===== src/rtl/aes_sbox_sched_if.sv =====
// Bundle between the two S-box requesters, the randomness source, the shared
// masked S-box and the result consumers.
interface aes_sbox_sched_if #(
    parameter int SHARES = 2,
    parameter int RND_W  = 36,
    parameter int TAG_W  = 4
);
    logic                  req_a;
    logic [8*SHARES-1:0]   data_a;
    logic [TAG_W-1:0]      tag_a;
    logic                  ack_a;
    logic                  req_b;
    logic [8*SHARES-1:0]   data_b;
    logic [TAG_W-1:0]      tag_b;
    logic                  ack_b;
    logic                  abort;
    logic                  rnd_valid;
    logic [RND_W-1:0]      rnd;
    logic                  rnd_ready;
    logic [8*SHARES-1:0]   sbox_x;
    logic [RND_W-1:0]      sbox_rnd;
    logic [8*SHARES-1:0]   sbox_q;
    logic                  out_valid;
    logic                  out_src;
    logic [TAG_W-1:0]      out_tag;
    logic [8*SHARES-1:0]   out_q;
    logic                  busy;
    logic                  rnd_err;

    modport master (
        output req_a, data_a, tag_a, req_b, data_b, tag_b,
        output abort, rnd_valid, rnd, sbox_q,
        input  ack_a, ack_b, rnd_ready, sbox_x, sbox_rnd,
        input  out_valid, out_src, out_tag, out_q, busy, rnd_err
    );

    modport slave (
        input  req_a, data_a, tag_a, req_b, data_b, tag_b,
        input  abort, rnd_valid, rnd, sbox_q,
        output ack_a, ack_b, rnd_ready, sbox_x, sbox_rnd,
        output out_valid, out_src, out_tag, out_q, busy, rnd_err
    );
endinterface


===== src/rtl/aes_sbox_sched.sv =====
// Round-robin issue controller for a shared fixed-latency masked AES S-box;
// a tag pipeline mirrors the S-box depth and routes each result to its owner.
module aes_sbox_sched #(
    parameter int SHARES  = 2,
    parameter int LATENCY = 4,
    parameter int RND_W   = 36,
    parameter int TAG_W   = 4
) (
    input  logic          clk,
    input  logic          rst,
    aes_sbox_sched_if.slave bus
);
    localparam int CNT_W = $clog2(LATENCY + 1);

    logic                 issue;
    logic                 grant_b;
    logic                 prio_b;
    logic                 live;
    logic                 retire;
    logic                 rnd_err_q;
    logic [CNT_W-1:0]     in_flight;
    logic [LATENCY-1:0]   vld_pipe;
    logic [LATENCY-1:0]   src_pipe;
    logic [TAG_W-1:0]     tag_pipe [LATENCY];

    always_comb begin
        live    = (in_flight != '0);
        issue   = (bus.req_a | bus.req_b) & bus.rnd_valid & ~bus.abort & ~rst;
        grant_b = bus.req_b & (~bus.req_a | prio_b);
        retire  = vld_pipe[LATENCY-1];
    end

    assign bus.ack_a     = issue & ~grant_b;
    assign bus.ack_b     = issue & grant_b;
    // Zero the S-box input when idle so no stale shares linger on it.
    assign bus.sbox_x    = issue ? (grant_b ? bus.data_b : bus.data_a) : '0;
    assign bus.rnd_ready = bus.rnd_valid & (issue | live) & ~rst;
    assign bus.sbox_rnd  = bus.rnd_ready ? bus.rnd : '0;

    assign bus.out_valid = vld_pipe[LATENCY-1] & ~rst;
    assign bus.out_src   = bus.out_valid & src_pipe[LATENCY-1];
    assign bus.out_tag   = bus.out_valid ? tag_pipe[LATENCY-1] : '0;
    assign bus.out_q     = bus.out_valid ? bus.sbox_q : '0;
    assign bus.busy      = live & ~rst;
    assign bus.rnd_err   = rnd_err_q & ~rst;

    always_ff @(posedge clk) begin
        if (rst) begin
            vld_pipe  <= '0;
            in_flight <= '0;
            rnd_err_q <= 1'b0;
            prio_b    <= 1'b1;
        end else begin
            // The S-box cannot stall, so an underflow is only flagged.
            if (live && !bus.rnd_valid) begin
                rnd_err_q <= 1'b1;
            end
            if (bus.abort) begin
                vld_pipe  <= '0;
                in_flight <= '0;
            end else begin
                for (int i = LATENCY - 1; i > 0; i--) begin
                    vld_pipe[i] <= vld_pipe[i-1];
                end
                vld_pipe[0] <= issue;
                in_flight   <= in_flight + CNT_W'(issue) - CNT_W'(retire);
            end
            if (issue) begin
                prio_b <= ~grant_b;
            end
        end
    end

    always_ff @(posedge clk) begin
        for (int i = LATENCY - 1; i > 0; i--) begin
            src_pipe[i] <= src_pipe[i-1];
            tag_pipe[i] <= tag_pipe[i-1];
        end
        src_pipe[0] <= grant_b;
        tag_pipe[0] <= grant_b ? bus.tag_b : bus.tag_a;
    end
endmodule


===== src/flat_wrapper.sv =====
// flat-port wrapper written by rule: the top's interface ports become plain ports
module aes_sbox_sched_flat 
#(
    parameter int SHARES  = 2,
    parameter int LATENCY = 4,
    parameter int RND_W   = 36,
    parameter int TAG_W   = 4
)
  (clk, rst, bus_req_a, bus_data_a, bus_tag_a, bus_req_b, bus_data_b, bus_tag_b, bus_abort, bus_rnd_valid, bus_rnd, bus_sbox_q, bus_ack_a, bus_ack_b, bus_rnd_ready, bus_sbox_x, bus_sbox_rnd, bus_out_valid, bus_out_src, bus_out_tag, bus_out_q, bus_busy, bus_rnd_err);
  aes_sbox_sched_if #(.SHARES(SHARES), .RND_W(RND_W), .TAG_W(TAG_W)) bus_i ();
  input  logic clk;
  input  logic rst;
  input wire logic [$bits(bus_i.req_a)-1:0] bus_req_a;
  input wire logic [$bits(bus_i.data_a)-1:0] bus_data_a;
  input wire logic [$bits(bus_i.tag_a)-1:0] bus_tag_a;
  input wire logic [$bits(bus_i.req_b)-1:0] bus_req_b;
  input wire logic [$bits(bus_i.data_b)-1:0] bus_data_b;
  input wire logic [$bits(bus_i.tag_b)-1:0] bus_tag_b;
  input wire logic [$bits(bus_i.abort)-1:0] bus_abort;
  input wire logic [$bits(bus_i.rnd_valid)-1:0] bus_rnd_valid;
  input wire logic [$bits(bus_i.rnd)-1:0] bus_rnd;
  input wire logic [$bits(bus_i.sbox_q)-1:0] bus_sbox_q;
  output wire logic [$bits(bus_i.ack_a)-1:0] bus_ack_a;
  output wire logic [$bits(bus_i.ack_b)-1:0] bus_ack_b;
  output wire logic [$bits(bus_i.rnd_ready)-1:0] bus_rnd_ready;
  output wire logic [$bits(bus_i.sbox_x)-1:0] bus_sbox_x;
  output wire logic [$bits(bus_i.sbox_rnd)-1:0] bus_sbox_rnd;
  output wire logic [$bits(bus_i.out_valid)-1:0] bus_out_valid;
  output wire logic [$bits(bus_i.out_src)-1:0] bus_out_src;
  output wire logic [$bits(bus_i.out_tag)-1:0] bus_out_tag;
  output wire logic [$bits(bus_i.out_q)-1:0] bus_out_q;
  output wire logic [$bits(bus_i.busy)-1:0] bus_busy;
  output wire logic [$bits(bus_i.rnd_err)-1:0] bus_rnd_err;
  assign bus_i.req_a = bus_req_a;
  assign bus_i.data_a = bus_data_a;
  assign bus_i.tag_a = bus_tag_a;
  assign bus_i.req_b = bus_req_b;
  assign bus_i.data_b = bus_data_b;
  assign bus_i.tag_b = bus_tag_b;
  assign bus_i.abort = bus_abort;
  assign bus_i.rnd_valid = bus_rnd_valid;
  assign bus_i.rnd = bus_rnd;
  assign bus_i.sbox_q = bus_sbox_q;
  assign bus_ack_a = bus_i.ack_a;
  assign bus_ack_b = bus_i.ack_b;
  assign bus_rnd_ready = bus_i.rnd_ready;
  assign bus_sbox_x = bus_i.sbox_x;
  assign bus_sbox_rnd = bus_i.sbox_rnd;
  assign bus_out_valid = bus_i.out_valid;
  assign bus_out_src = bus_i.out_src;
  assign bus_out_tag = bus_i.out_tag;
  assign bus_out_q = bus_i.out_q;
  assign bus_busy = bus_i.busy;
  assign bus_rnd_err = bus_i.rnd_err;
  aes_sbox_sched #(.SHARES(SHARES), .LATENCY(LATENCY), .RND_W(RND_W), .TAG_W(TAG_W)) u_core (.clk(clk), .rst(rst), .bus(bus_i));
endmodule

===== config.mk =====
export PLATFORM = asap7
export DESIGN_NAME = aes_sbox_sched_flat
export DESIGN_NICKNAME = d
export VERILOG_FILES = /design/src/rtl/aes_sbox_sched_if.sv /design/src/rtl/aes_sbox_sched.sv /design/src/flat_wrapper.sv
export SDC_FILE = /design/constraint.sdc
export NUM_CORES = 1
export LEC_CHECK = 0
export ABC_AREA = 1
export BUFFER_PORTS_ARGS = -buffer_cell BUFx2_ASAP7_75t_R
export CORE_MARGIN = 0.75
export CORE_UTILIZATION = 25
export CORNER = BC
export CTS_CLUSTER_DIAMETER = 30
export CTS_CLUSTER_SIZE = 30
export DETAILED_ROUTE_END_ITERATION = 10
export PLACE_DENSITY = 0.62
export SETUP_SLACK_MARGIN = 20.0
export SKIP_LAST_GASP = 1
export SYNTH_ARGS = -nofsm -noshare
export SYNTH_HDL_FRONTEND = slang
export SYNTH_SLANG_ARGS = --single-unit

===== constraint.sdc =====
# times in ps, capacitances in fF
create_clock -name clk -period 190 [get_ports clk]
set_input_delay 9.5 -clock clk [delete_from_list [all_inputs] [get_ports clk]]
set_output_delay 9.5 -clock clk [all_outputs]
set_load 0.5 [all_outputs]

---- Word-level counts from Yosys, hierarchy flattened ----
Memory sizes are Yosys's and may differ from the RTL's.
Index checks and enable logic that the tools add are counted.
storage, ports and cells
  output and inout bits ................... 79
  flip-flop bits (word level) ............. 13
  bits of input ports ..................... 98
  word-level logic and storage cells ...... 37
  memories ................................ 1
  memory bits (writable) .................. 16
memory list
  name             depth  bits a word  read ports  clocked after memory_dff  write ports  RTL line              RTL
  u_core.tag_pipe  4      4            4           0                         4            aes_sbox_sched.sv:24  logic [TAG_W-1:0] tag_pipe [LATENCY];
operators by class
  muxes and demuxes ....................... 6
  bitwise gates (word level) .............. 19
  reduce and logical (&&, ||, !) cells .... 4
  add/subtract/negate cells ............... 2
operators with widths
  operator             number
  $mux W16             3
  $mux W36             1
  $and A1 B1 Y1        12
  $mux W4              2
  $not A1 Y1           4
  $add A3 B1 Y3        1
  $or A1 B1 Y1         3
  $reduce_bool A3 Y1   1
  $sub A3 B1 Y3        1
  $reduce_or A2 Y1     1
  $logic_and A1 B1 Y1  1
  $logic_not A1 Y1     1

---- Depth between registers and ports, before layout ----
Gate-level depths: netlist of run 1.
  depth after elaboration ................. 8
  mapped depth ............................ 8
  depth with buffers taken out ............ 6

---- Worst setup path before layout of run 1 ----
OpenSTA, ideal clock, no wires.
  kind .................................... register -> output
  from .................................... register u_core.in_flight[0]
  to ...................................... output port bus_sbox_rnd[10]
  data arrival time ....................... 159.0 ps
  data required time ...................... 180.5 ps
  stages on the path, launching flop included .. 8
  path slack .............................. 21.5 ps
  buffers on the path ..................... 2
  cells stage by stage .................... DFFHQNx1 -> AND2x2 -> INVx1 -> OA21x2 -> AO21x1 -> BUFx6f -> BUFx6f -> AND2x2
between the ends
  longest elaborated chain between the ends .. 5
ends and longest elaborated chain
  item                         RTL line              RTL
  start, declared              aes_sbox_sched.sv:21  logic [CNT_W-1:0] in_flight;
  start signal, assigned       aes_sbox_sched.sv:66  in_flight <= in_flight + CNT_W'(issue) - CNT_W'(retire);
  $reduce_bool A3 Y1           aes_sbox_sched.sv:27  live = (in_flight != '0);
  $or A1 B1 Y1                 aes_sbox_sched.sv:37  assign bus.rnd_ready = bus.rnd_valid & (issue | live) & ~rst;
  $and A1 B1 Y1 (2 in series)  aes_sbox_sched.sv:37
  $mux W36                     aes_sbox_sched.sv:38  assign bus.sbox_rnd = bus.rnd_ready ? bus.rnd : '0;
  end, declared                flat_wrapper.sv:27    output wire logic [$bits(bus_i.sbox_rnd)-1:0] bus_sbox_rnd;
No other way between the ends.

---- Final worst setup path of run 1 ----
  from .................................... register u_core.in_flight[0]
  to ...................................... output port bus_sbox_rnd[15]
Same word-level chain as after synthesis.

==> results.md, run 1 <==
* Top delay family on crit path: compound AO/OA/AOI/OAI gates
* GRT overflow at 0
* Pre-CTS setup slack at 17.0 ps
* Worst VDD drop at 0.00457 V
* Largest family of logic cells by synthesized area: simple AND/OR/NAND/NOR gates
* WHS at 6.95 ps
* Core ar. at 100 um2
* # clock sinks at 29
* CP arrival at 202 ps
* Skew final at 1.84 ps
* Final Hold Vio Count at 0
* Post-Route Setup TNS at -685 ps
* Largest net degree at the start of global routing at 20
* ANT nets after route at 0
* Gr usage total at 6.42%
* Main area contributors after synthesis: DFFHQNx1, AND2x2, OA21x2
* First-pass GRT wire length at 1.14 mm
* FMAX at 4740 MHz
* Crit end category: primary output
* Yosys cell types at 22
* Number of I/O port buffers at 176
* CP startpoint kind: flop
* Max-cap check violation count at 0
* Slew margin rel. at 83.3%
* Iteration count of the initial detailed-routing pass at 2
* Tightest Pin Transition at 53.5 ps
* Number of diodes at 0
* Die H at 11.6 um
* Multi-input gate area at 14.4 um2
* Vias at 2455
* Adder-Cell Fraction of Synth Area at 0%
* Simple-gate share of the synthesized area at 34.3%
* Cells after Synth at 210
* Die area at 134 um2
* Vias in the first global route at 2470
* Critical-path maximum fanout at 19
* Worst Path Class, Setup: reg2out
* Commonest cells after routing, fill and taps aside: BUFx2, AND2x2, OA21x2
* Xor/xnor share of the synthesized area at 1.27%
* Worst hold start: bus_tag_a[2]
* Yosys warning total at 1
* Worst skew pair latency at 35 ps
* Syn Std Cell Area at 25.3 um2
* Max-slew violation count at 0
* Failing checks: negative setup slack
* Most common cell after layout, fill and taps aside: BUFx2
* CP dominant cell by count: AND2x2
* Dominant cell type by area after synthesis: DFFHQNx1
* Num ports at 177
* Drt via density at 5.02
* CP required at 181 ps
* Share of the synthesized area in the top cell type at 33.4%
* WL/cell at 1.46 um
* Drt total wl at 712 um
* Area Growth Syn to Fin at 73.2%
* CTS Buf Count at 5
* Syn Nets at 308
* Crit. Startpoint: u_core.in_flight[0]$_SDFF_PP0_
* Min-Delay Path Class: in2reg
* Fraction of layout cells with a size suffix above 1 at 78.3%
* Fill count at 503
* Dpl hpwl at 589 um
* Initial core utilization at 25.2%
* Leakage at 30.9 nW
* RePlAce Congestion at 0.539
* Compound-Gate Fraction of Synth Area at 19.9%
* R2R Path Start: u_core.vld_pipe[3]$_SDFF_PP0_
* Nets@finish at 512
* Pwr Density at 13500 nW/um2
* FF+latch area at 8.47 um2
* Die Width at 11.6 um
* Syn avg cell area at 0.120 um2
* Final min period at 211 ps
* Cells along the critical path: AND2x2 > INVx1 > OA21x2 > AO21x2 > BUFx12f > AND2x2 > BUFx2
* DRC at 0
* FP Rows at 37
* Seq/Total Area, Yosys at 33.4%
* Longest Clk Path Bufs at 2
* Root Driver: BUFx2
* Iter 0 DRT Violations at 12
* Htree depth at 2
* Status: complete, but fails checks
* Final Cycle Share at 111%
* Slowest cell on the critical path: DFFHQNx1
* Clock transition at path regs at 22 ps
* Final Setup Violations at 37
* Crit-path max cell delay at 42 ps
* RSZ-0062 raised after global routing: true
* WP buf/inv at 3
* Post-Place Cell Area at 39.6 um2
* Util after Layout at 43.7%
* Setup ws final at -21.2 ps
* Post-route cell area at 43.8 um2
* Flop and latch count out of synthesis at 29
* CTS tree: built
* R2r setup slk at 26 ps
-- power breakdown --
group / internal, mW / switching (mW)
sequential: 0.241 / 0.00415
clock: 0.120 / 0.0842
combinational: 0.0895 / 0.0529
-- repair_timing --
item	in CTS	in global routing
hold endpoints to repair	6	0
gates cloned	5	0
setup buffers	6	2
setup endpoints to repair	76	55
hold buffers	14	0
pin swaps	17	20
resized for setup	38	6
-- path summary, 6_finish.rpt --
| path | endpoint | cells past startpoint |
|---|---|---|
| max | bus_sbox_rnd[15] | 7 |
| min | u_core.tag_pipe[0][2]$_DFF_P_ | 4 |
| max reg2reg | u_core.in_flight[1]$_SDFF_PP0_ | 5 |
| min reg2reg | u_core.tag_pipe[2][3]$_DFF_P_ | 1 |
-- through the flow --
| step | total power [mW] | cells |
|---|---|---|
| after floorplan | 0.312 | 210 |
| after global placement | 0.372 | 454 |
| after detailed placement | 0.373 | 454 |
| after CTS | 0.593 | 487 |
| after global routing | 0.609 | 489 |
| final | 0.592 | 489 |
-- final cells by class --
cell class / count / share of cell area [%]
flip-flops and latches: 29 / 19.3
clock inverters: 1 / 0.166
multi-input cells: 138 / 32.8
clock buffers: 7 / 2.10
inverters: 32 / 3.40
well taps: 74 / 4.93
repair buffers: 208 / 37.3
-- worst reg2reg max path, stage delays in order, from the launching register on --
cell and delay, ps:
DFFHQNx2 60, INVx1 25, OAI21x1 25, XOR2x2 30, NAND2x1 7, AOI21x1 8
-- cells by family (layout without fill, tap and decap cells) --
kind of cell	after synthesis	in the layout
XOR/XNOR	2	2
flip-flops	29	29
AO/OA/AOI/OAI	49	49
buffers and inverters	44	248
AND/OR/NAND/NOR	86	87
-- Yosys cell counts --
master and n:
OA21x2 33, AND3x1 1, NAND2x2 1, XOR2x2 1, NAND3x1 2, XNOR2x2 1, INVx1 30, AND2x2 52
BUFx12f 1, AO21x1 7, INVx4 1, NOR3x1 2, NAND2x1 4, NOR2x1 13, BUFx2 7, AOI21x1 4
AND2x4 10, INVx2 1, NOR3x2 1, OAI21x1 5, BUFx6f 4, DFFHQNx1 29
-- state kept, by name (all words and copies together) (netlist names) --
signal            count
u_core.rnd_err_q      1
u_core.tag_pipe      16
u_core.vld_pipe       4
u_core.src_pipe       4
u_core.prio_b         1
u_core.in_flight      3
-- routing by layer --
metal	up-vias	GRT usage (%)	wire length, um
M5	0	1.54	17
M4	19	4.58	150
M6	0	0	0
M2	1160	14.3	272
M3	228	11.3	271
M1	1048	-	-
M7	-	0	0
No activity file was read; power rests on OpenSTA's default activity.
==> run 2, diff against run 1 <==
--- a/config.mk
+++ b/config.mk
@@ -7,14 +7,13 @@
 export LEC_CHECK = 0
 export ABC_AREA = 1
 export BUFFER_PORTS_ARGS = -buffer_cell BUFx2_ASAP7_75t_R
-export CORE_MARGIN = 0.75
 export CORE_UTILIZATION = 25
 export CORNER = BC
 export CTS_CLUSTER_DIAMETER = 30
 export CTS_CLUSTER_SIZE = 30
 export DETAILED_ROUTE_END_ITERATION = 10
 export PLACE_DENSITY = 0.62
-export SETUP_SLACK_MARGIN = 20.0
+export SETUP_SLACK_MARGIN = 10.0
 export SKIP_LAST_GASP = 1
 export SYNTH_ARGS = -nofsm -noshare
 export SYNTH_HDL_FRONTEND = slang
==> run 2 against run 1 <==
Against the previous run:
- the flow still finishes with violations (negative setup slack)
- register-to-register slack worse by 2 ps
- global-route usage increased by 0.074 points
- combinational power grew 11%
- cell area up 6.1%
- cell count is 2.0% higher
- worst hold slack lost 0.97 ps
- clock skew rose by 0.91 ps
- sequential share of layout area shrank 1.1 points
- die area is 8.8% higher
- power up 12%
- largest cell class unchanged
==> results.md, run 2 (same netlist as run 1, synthesis figures left out) <==
* Fill count at 544
* Critical-path maximum fanout at 5
* Most common cell after layout, fill and taps aside: BUFx2
* # clock sinks at 29
* GR Layer Usage M3 at 11.0%
* Clock transition at path regs at 22 ps
* Min-Delay Path Class: in2reg
* Htree depth at 2
* Worst VDD drop at 0.00411 V
* Gr busiest metal: M2
* GRT M4 Usage at 5.35%
* Leakage at 34.6 nW
* WP buf/inv at 4
* R2r setup slk at 24 ps
* CP dominant cell by count: BUFx6f
* Cells along the critical path: AND2x2 > INVx2 > OA21x2 > AO21x2 > BUFx6f > BUFx6f > AND2x4 > BUFx3
* Crit-path max cell delay at 41 ps
* Core ar. at 97.1 um2
* Max-cap check violation count at 0
* Status: complete, but fails checks
* Number of I/O port buffers at 176
* Pwr Density at 14200 nW/um2
* Max reg flops at 16
* Slew margin rel. at 83.8%
* Crit end category: primary output
* Final Hold Vio Count at 0
* DRC at 0
* ANT nets after route at 0
* Initial core utilization at 26.0%
* Drt via density at 5.00
* FMAX at 4760 MHz
* Multi-input gate area at 15.2 um2
* Tightest Pin Transition at 51.9 ps
* CP startpoint kind: flop
* Vias in the first global route at 2456
* Clock power share at 39.2%
* Number of diodes at 0
* First-pass GRT wire length at 1.22 mm
* Final Setup Violations at 37
* FF+latch area at 8.47 um2
* Skew final at 2.74 ps
* Final Cycle Share at 111%
* WL/cell at 1.61 um
* RePlAce Congestion at 0.549
* Area Growth Syn to Fin at 83.8%
* M2 usage at 13.3%
* Iteration count of the initial detailed-routing pass at 2
* Wire length on M3 at 312 um
* M4 routed WL at 150 um
* Num ports at 177
* Failing checks: negative setup slack
* Top delay family on crit path: buffers and inverters
* Die H at 12.1 um
* Commonest cells after routing, fill and taps aside: BUFx2, BUFx3, AND2x2
* Worst Path Class, Setup: reg2out
* Gr usage total at 6.49%
* Switching fraction of total power at 21.9%
* RSZ-0062 raised after global routing: true
* GRT overflow at 0
* Largest net degree at the start of global routing at 19
* Max-slew violation count at 0
* Longest Clk Path Bufs at 2
* Iter 0 DRT Violations at 27
* Vias at 2496
* NetSw at 0.145 mW
* Final min period at 210 ps
* FP Rows at 36
* Drt total wl at 804 um
* Setup ws final at -20.2 ps
* Die area at 145 um2
* M2 Routed Length at 306 um
* Biggest register: u_core.tag_pipe
* CP required at 181 ps
* Nets@finish at 524
* Dpl hpwl at 631 um
* Part of the power in registers at 37.1%
* Worst skew pair latency at 36 ps
* Slowest cell on the critical path: DFFHQNx1
* Root Driver: BUFx2
* CTS Buf Count at 5
* Post-Route Setup TNS at -657 ps
* CTS tree: built
* Overall power at 0.661 mW
* Die Width at 12.1 um
* CP arrival at 201 ps
* Int Pwr at 0.516 mW
* Comb pwr share at 23.7%
* Top flop regs: u_core.tag_pipe x16, u_core.src_pipe x4, u_core.vld_pipe x4
* Fraction of layout cells with a size suffix above 1 at 78.7%
## run 2: changes by cell type in the layout (fill, tap and decap cells not counted), sizes merged
cell | before | now
BUF | 215 | 228
INV | 33 | 32
## run 2: area by class of cell
| cell class | count | area share (%) |
|---|---|---|
| clock buffer | 8 | 2.73 |
| inverter | 32 | 3.23 |
| multi-input combinational | 138 | 32.7 |
| sequential | 29 | 18.2 |
| tap | 72 | 4.52 |
| timing repair buffer | 220 | 38.6 |
## run 2: worst paths after layout
path | from | to | cells after the start
setup / recovery | u_core.in_flight[0]$_SDFF_PP0_ | bus_sbox_rnd[21] | 8
hold reg to reg | u_core.src_pipe[2]$_DFF_P_ | u_core.src_pipe[3]$_DFF_P_ | 1
hold / removal | bus_tag_a[2] | u_core.tag_pipe[0][2]$_DFF_P_ | 4
setup reg to reg | u_core.vld_pipe[3]$_SDFF_PP0_ | u_core.in_flight[1]$_SDFF_PP0_ | 5
## run 2: metrics by stage
step / cells / utilization [%] / hold slack [ps] / cell area (um2) / setup slack [ps]
floorplan: 210 / - / 13.1 / 25.3 / 21.5
global placement: 452 / 40.7 / 25.0 / 39.5 / 20.4
detailed placement: 452 / 40.7 / 25.2 / 39.5 / 16.5
CTS: 493 / 46.3 / 4.68 / 45.0 / -18.2
global route: 499 / 47.9 / 4.08 / 46.5 / -26.3
finish: 499 / 47.9 / 5.99 / 46.5 / -20.2
## run 2: power groups by stage
stage	clock network (mW)	registers (mW)	logic, mW
3_5_place_dp	0	0.254	0.119
4_1_cts	0.264	0.245	0.147
2_1_floorplan	0	0.253	0.0587
3_3_place_gp	0	0.253	0.118
5_1_grt	0.271	0.246	0.164
6_report	0.260	0.245	0.157
## run 2: worst reg2reg max path: cells and delay by family (launching register included)
family | cells | stage delay (ps)
AOI/OAI and AO/OA | 2 | 33
xor gates and xnor gates | 1 | 30
buffers and inverters | 1 | 26
DFF | 1 | 60
and+or+nand+nor | 1 | 7
## run 2: routing by layer
metal  up-vias  part of all wire (%)
M7           -                     0
M6           0                     0
M5           0                   4.4
M4          36                    19
M3         207                    39
M2        1181                    38
M1        1072                     -
## run 2: timing repair
action,in CTS,in global routing
hold buffers,14,0
resized for setup,54,35
pin swaps,18,18
setup endpoints to repair,75,75
setup buffers,9,5
hold endpoints to repair,6,0
gates cloned,10,1
==> run 3, diff against run 2 <==
--- a/config.mk
+++ b/config.mk
@@ -13,6 +13,7 @@
 export CTS_CLUSTER_SIZE = 30
 export DETAILED_ROUTE_END_ITERATION = 10
 export PLACE_DENSITY = 0.62
+export REMOVE_ABC_BUFFERS = 1
 export SETUP_SLACK_MARGIN = 10.0
 export SKIP_LAST_GASP = 1
 export SYNTH_ARGS = -nofsm -noshare
==> run 3 against run 2 <==
Against the previous run:
- wire length shrank 9.3%
- sequential share of layout area grew 1.1 points
- the flow still finishes with violations (negative setup slack)
- critical path depth shrank 1
- critical path type unchanged
- critical endpoint is now bus_sbox_rnd[31]
- sequential cell count is the same
- maximum frequency grew 0.97%
==> results.md, run 3 (same netlist as run 1, synthesis figures left out) <==
* Status: complete, but fails checks
* Failing checks: negative setup slack
* WL/cell at 1.49 um
* Max-cap check violation count at 0
* R2R Path Start: u_core.vld_pipe[3]$_SDFF_PP0_
* WHS at 1.92 ps
* CTS Buf Count at 5
* Longest Clk Path Bufs at 2
* FMAX at 4800 MHz
* Worst Path Class, Setup: reg2out
* Overall power at 0.593 mW
* Root Driver: BUFx2
* Leakage at 31.1 nW
* Max reg flops at 16
* Max-slew violation count at 0
* RSZ-0062 raised after global routing: true
* Core ar. at 97.1 um2
* Die H at 12.1 um
* Iteration count of the initial detailed-routing pass at 2
* Die area at 145 um2
* Switching fraction of total power at 24.1%
* Final Cycle Share at 110%
* Fraction of layout cells with a size suffix above 1 at 77.9%
* Finished Layout Cells at 489
* # clock sinks at 29
* Most common cell after layout, fill and taps aside: BUFx2
* Clock transition at path regs at 22 ps
* Skew final at 2.04 ps
* Final min period at 208 ps
* ANT nets after route at 0
* Reg-to-reg endpoint: u_core.in_flight[1]$_SDFF_PP0_
* Num ports at 177
* Part of the power in registers at 41.3%
* Util after Layout at 45.1%
* Fill count at 507
* Number of diodes at 0
* CTS tree: built
* Tightest Pin Transition at 53.5 ps
* CP arrival at 199 ps
* DP Cell Count at 453
* Post-route cell area at 43.8 um2
* Final Hold Vio Count at 0
* Critical Path End: bus_sbox_rnd[31]
* Htree depth at 2
* Post-Place Cell Area at 39.5 um2
* Number of I/O port buffers at 176
* Vias in the first global route at 2467
* Setup ws final at -18.2 ps
* RePlAce Congestion at 0.556
* Area Growth Syn to Fin at 73.2%
* Top flop regs: u_core.tag_pipe x16, u_core.src_pipe x4, u_core.vld_pipe x4
* Comb pwr share at 23.7%
* DRC at 0
* CP required at 181 ps
* Worst VDD drop at 0.00520 V
* Post-Route Setup TNS at -560 ps
* Iter 0 DRT Violations at 23
* FP Rows at 36
* WHS Path Cells at 3
* CP startpoint kind: flop
* Vias at 2440
* Int Pwr at 0.450 mW
* Crit end category: primary output
* Pwr Density at 13500 nW/um2
* Crit. Startpoint: u_core.in_flight[0]$_SDFF_PP0_
* Gr usage total at 6.08%
* Pre-CTS setup slack at 17.5 ps
* Worst skew pair latency at 36 ps
* First-pass GRT wire length at 1.17 mm
* R2r setup slk at 33 ps
* Min-Delay Path Class: in2reg
* Commonest cells after routing, fill and taps aside: BUFx2, AND2x2, OA21x2
* Critical-path maximum fanout at 9
* GRT overflow at 0
* Nets@finish at 514
* Drt via density at 4.99
* Slew margin rel. at 83.3%
* Dpl hpwl at 585 um
* Drt total wl at 729 um
* Biggest register: u_core.tag_pipe
* Largest net degree at the start of global routing at 23
* Initial core utilization at 26.0%
* Clock power share at 35.0%
* FF-to-FF path depth at 5
* Final Setup Violations at 37
* NetSw at 0.143 mW
* Die Width at 12.1 um
## run 3: cell types whose count changed in the layout (fill, tap and decap cells not counted), sizes merged
cell,change
NOR2,-1
INV,+1
BUF,-10
## run 3: cell type report
cell class              instances  area, um2  area share [%]
multi-input cells             137       14.3            32.7
flip-flops and latches         29       8.47            19.3
inverters                      32       1.50            3.43
clock inverters                 1     0.0729           0.167
clock buffers                   7      0.919            2.10
well taps                      72       2.10            4.80
repair buffers                211       16.4            37.4
## run 3: worst max-delay path, cell delays in order, from the launching register on
cell and delay [ps]:
DFFHQNx1 42, AND2x2 19, INVx2 6, OA21x2 17, AO21x2 27, BUFx6f 21
AND2x4 16, BUFx2 12
## run 3: how the worst min path moves through the flow
stage | startpoint | endpoint | slack (ps)
CTS | bus_req_b | u_core.src_pipe[0]$_DFF_P_ | 0.1
floorplan | rst | u_core.prio_b$_SDFFE_PP1P_ | 12
global route | bus_req_b | u_core.src_pipe[0]$_DFF_P_ | 1
global placement | bus_tag_b[1] | u_core.tag_pipe[0][1]$_DFF_P_ | 25
finish | rst | u_core.rnd_err_q$_SDFFE_PP0P_ | 2
detailed placement | bus_tag_b[1] | u_core.tag_pipe[0][1]$_DFF_P_ | 25
## run 3: power by group through the flow
stage / registers [mW] / logic [mW] / clock network [mW]
floorplan: 0.254 / 0.0507 / 0
detailed placement: 0.254 / 0.118 / 0
finish: 0.245 / 0.140 / 0.207
CTS: 0.245 / 0.137 / 0.210
global placement: 0.253 / 0.117 / 0
global route: 0.246 / 0.148 / 0.217
## run 3: repair_timing
item	CTS	global route
setup buffers	3	3
endpoints found under the setup margin	53	67
pin swaps	7	1
hold buffers	15	0
gates resized for setup	35	7
gates cloned	6	1
endpoints found under the hold margin	7	0
## run 3: metal layers
metal  wire (um)  up-vias  GRT usage [%]
M7             0        -              0
M6             0        0              0
M5            52        0           2.72
M4           121       62           4.48
M3           270      204           10.1
M2           285     1123           13.0
M1             -     1051              -
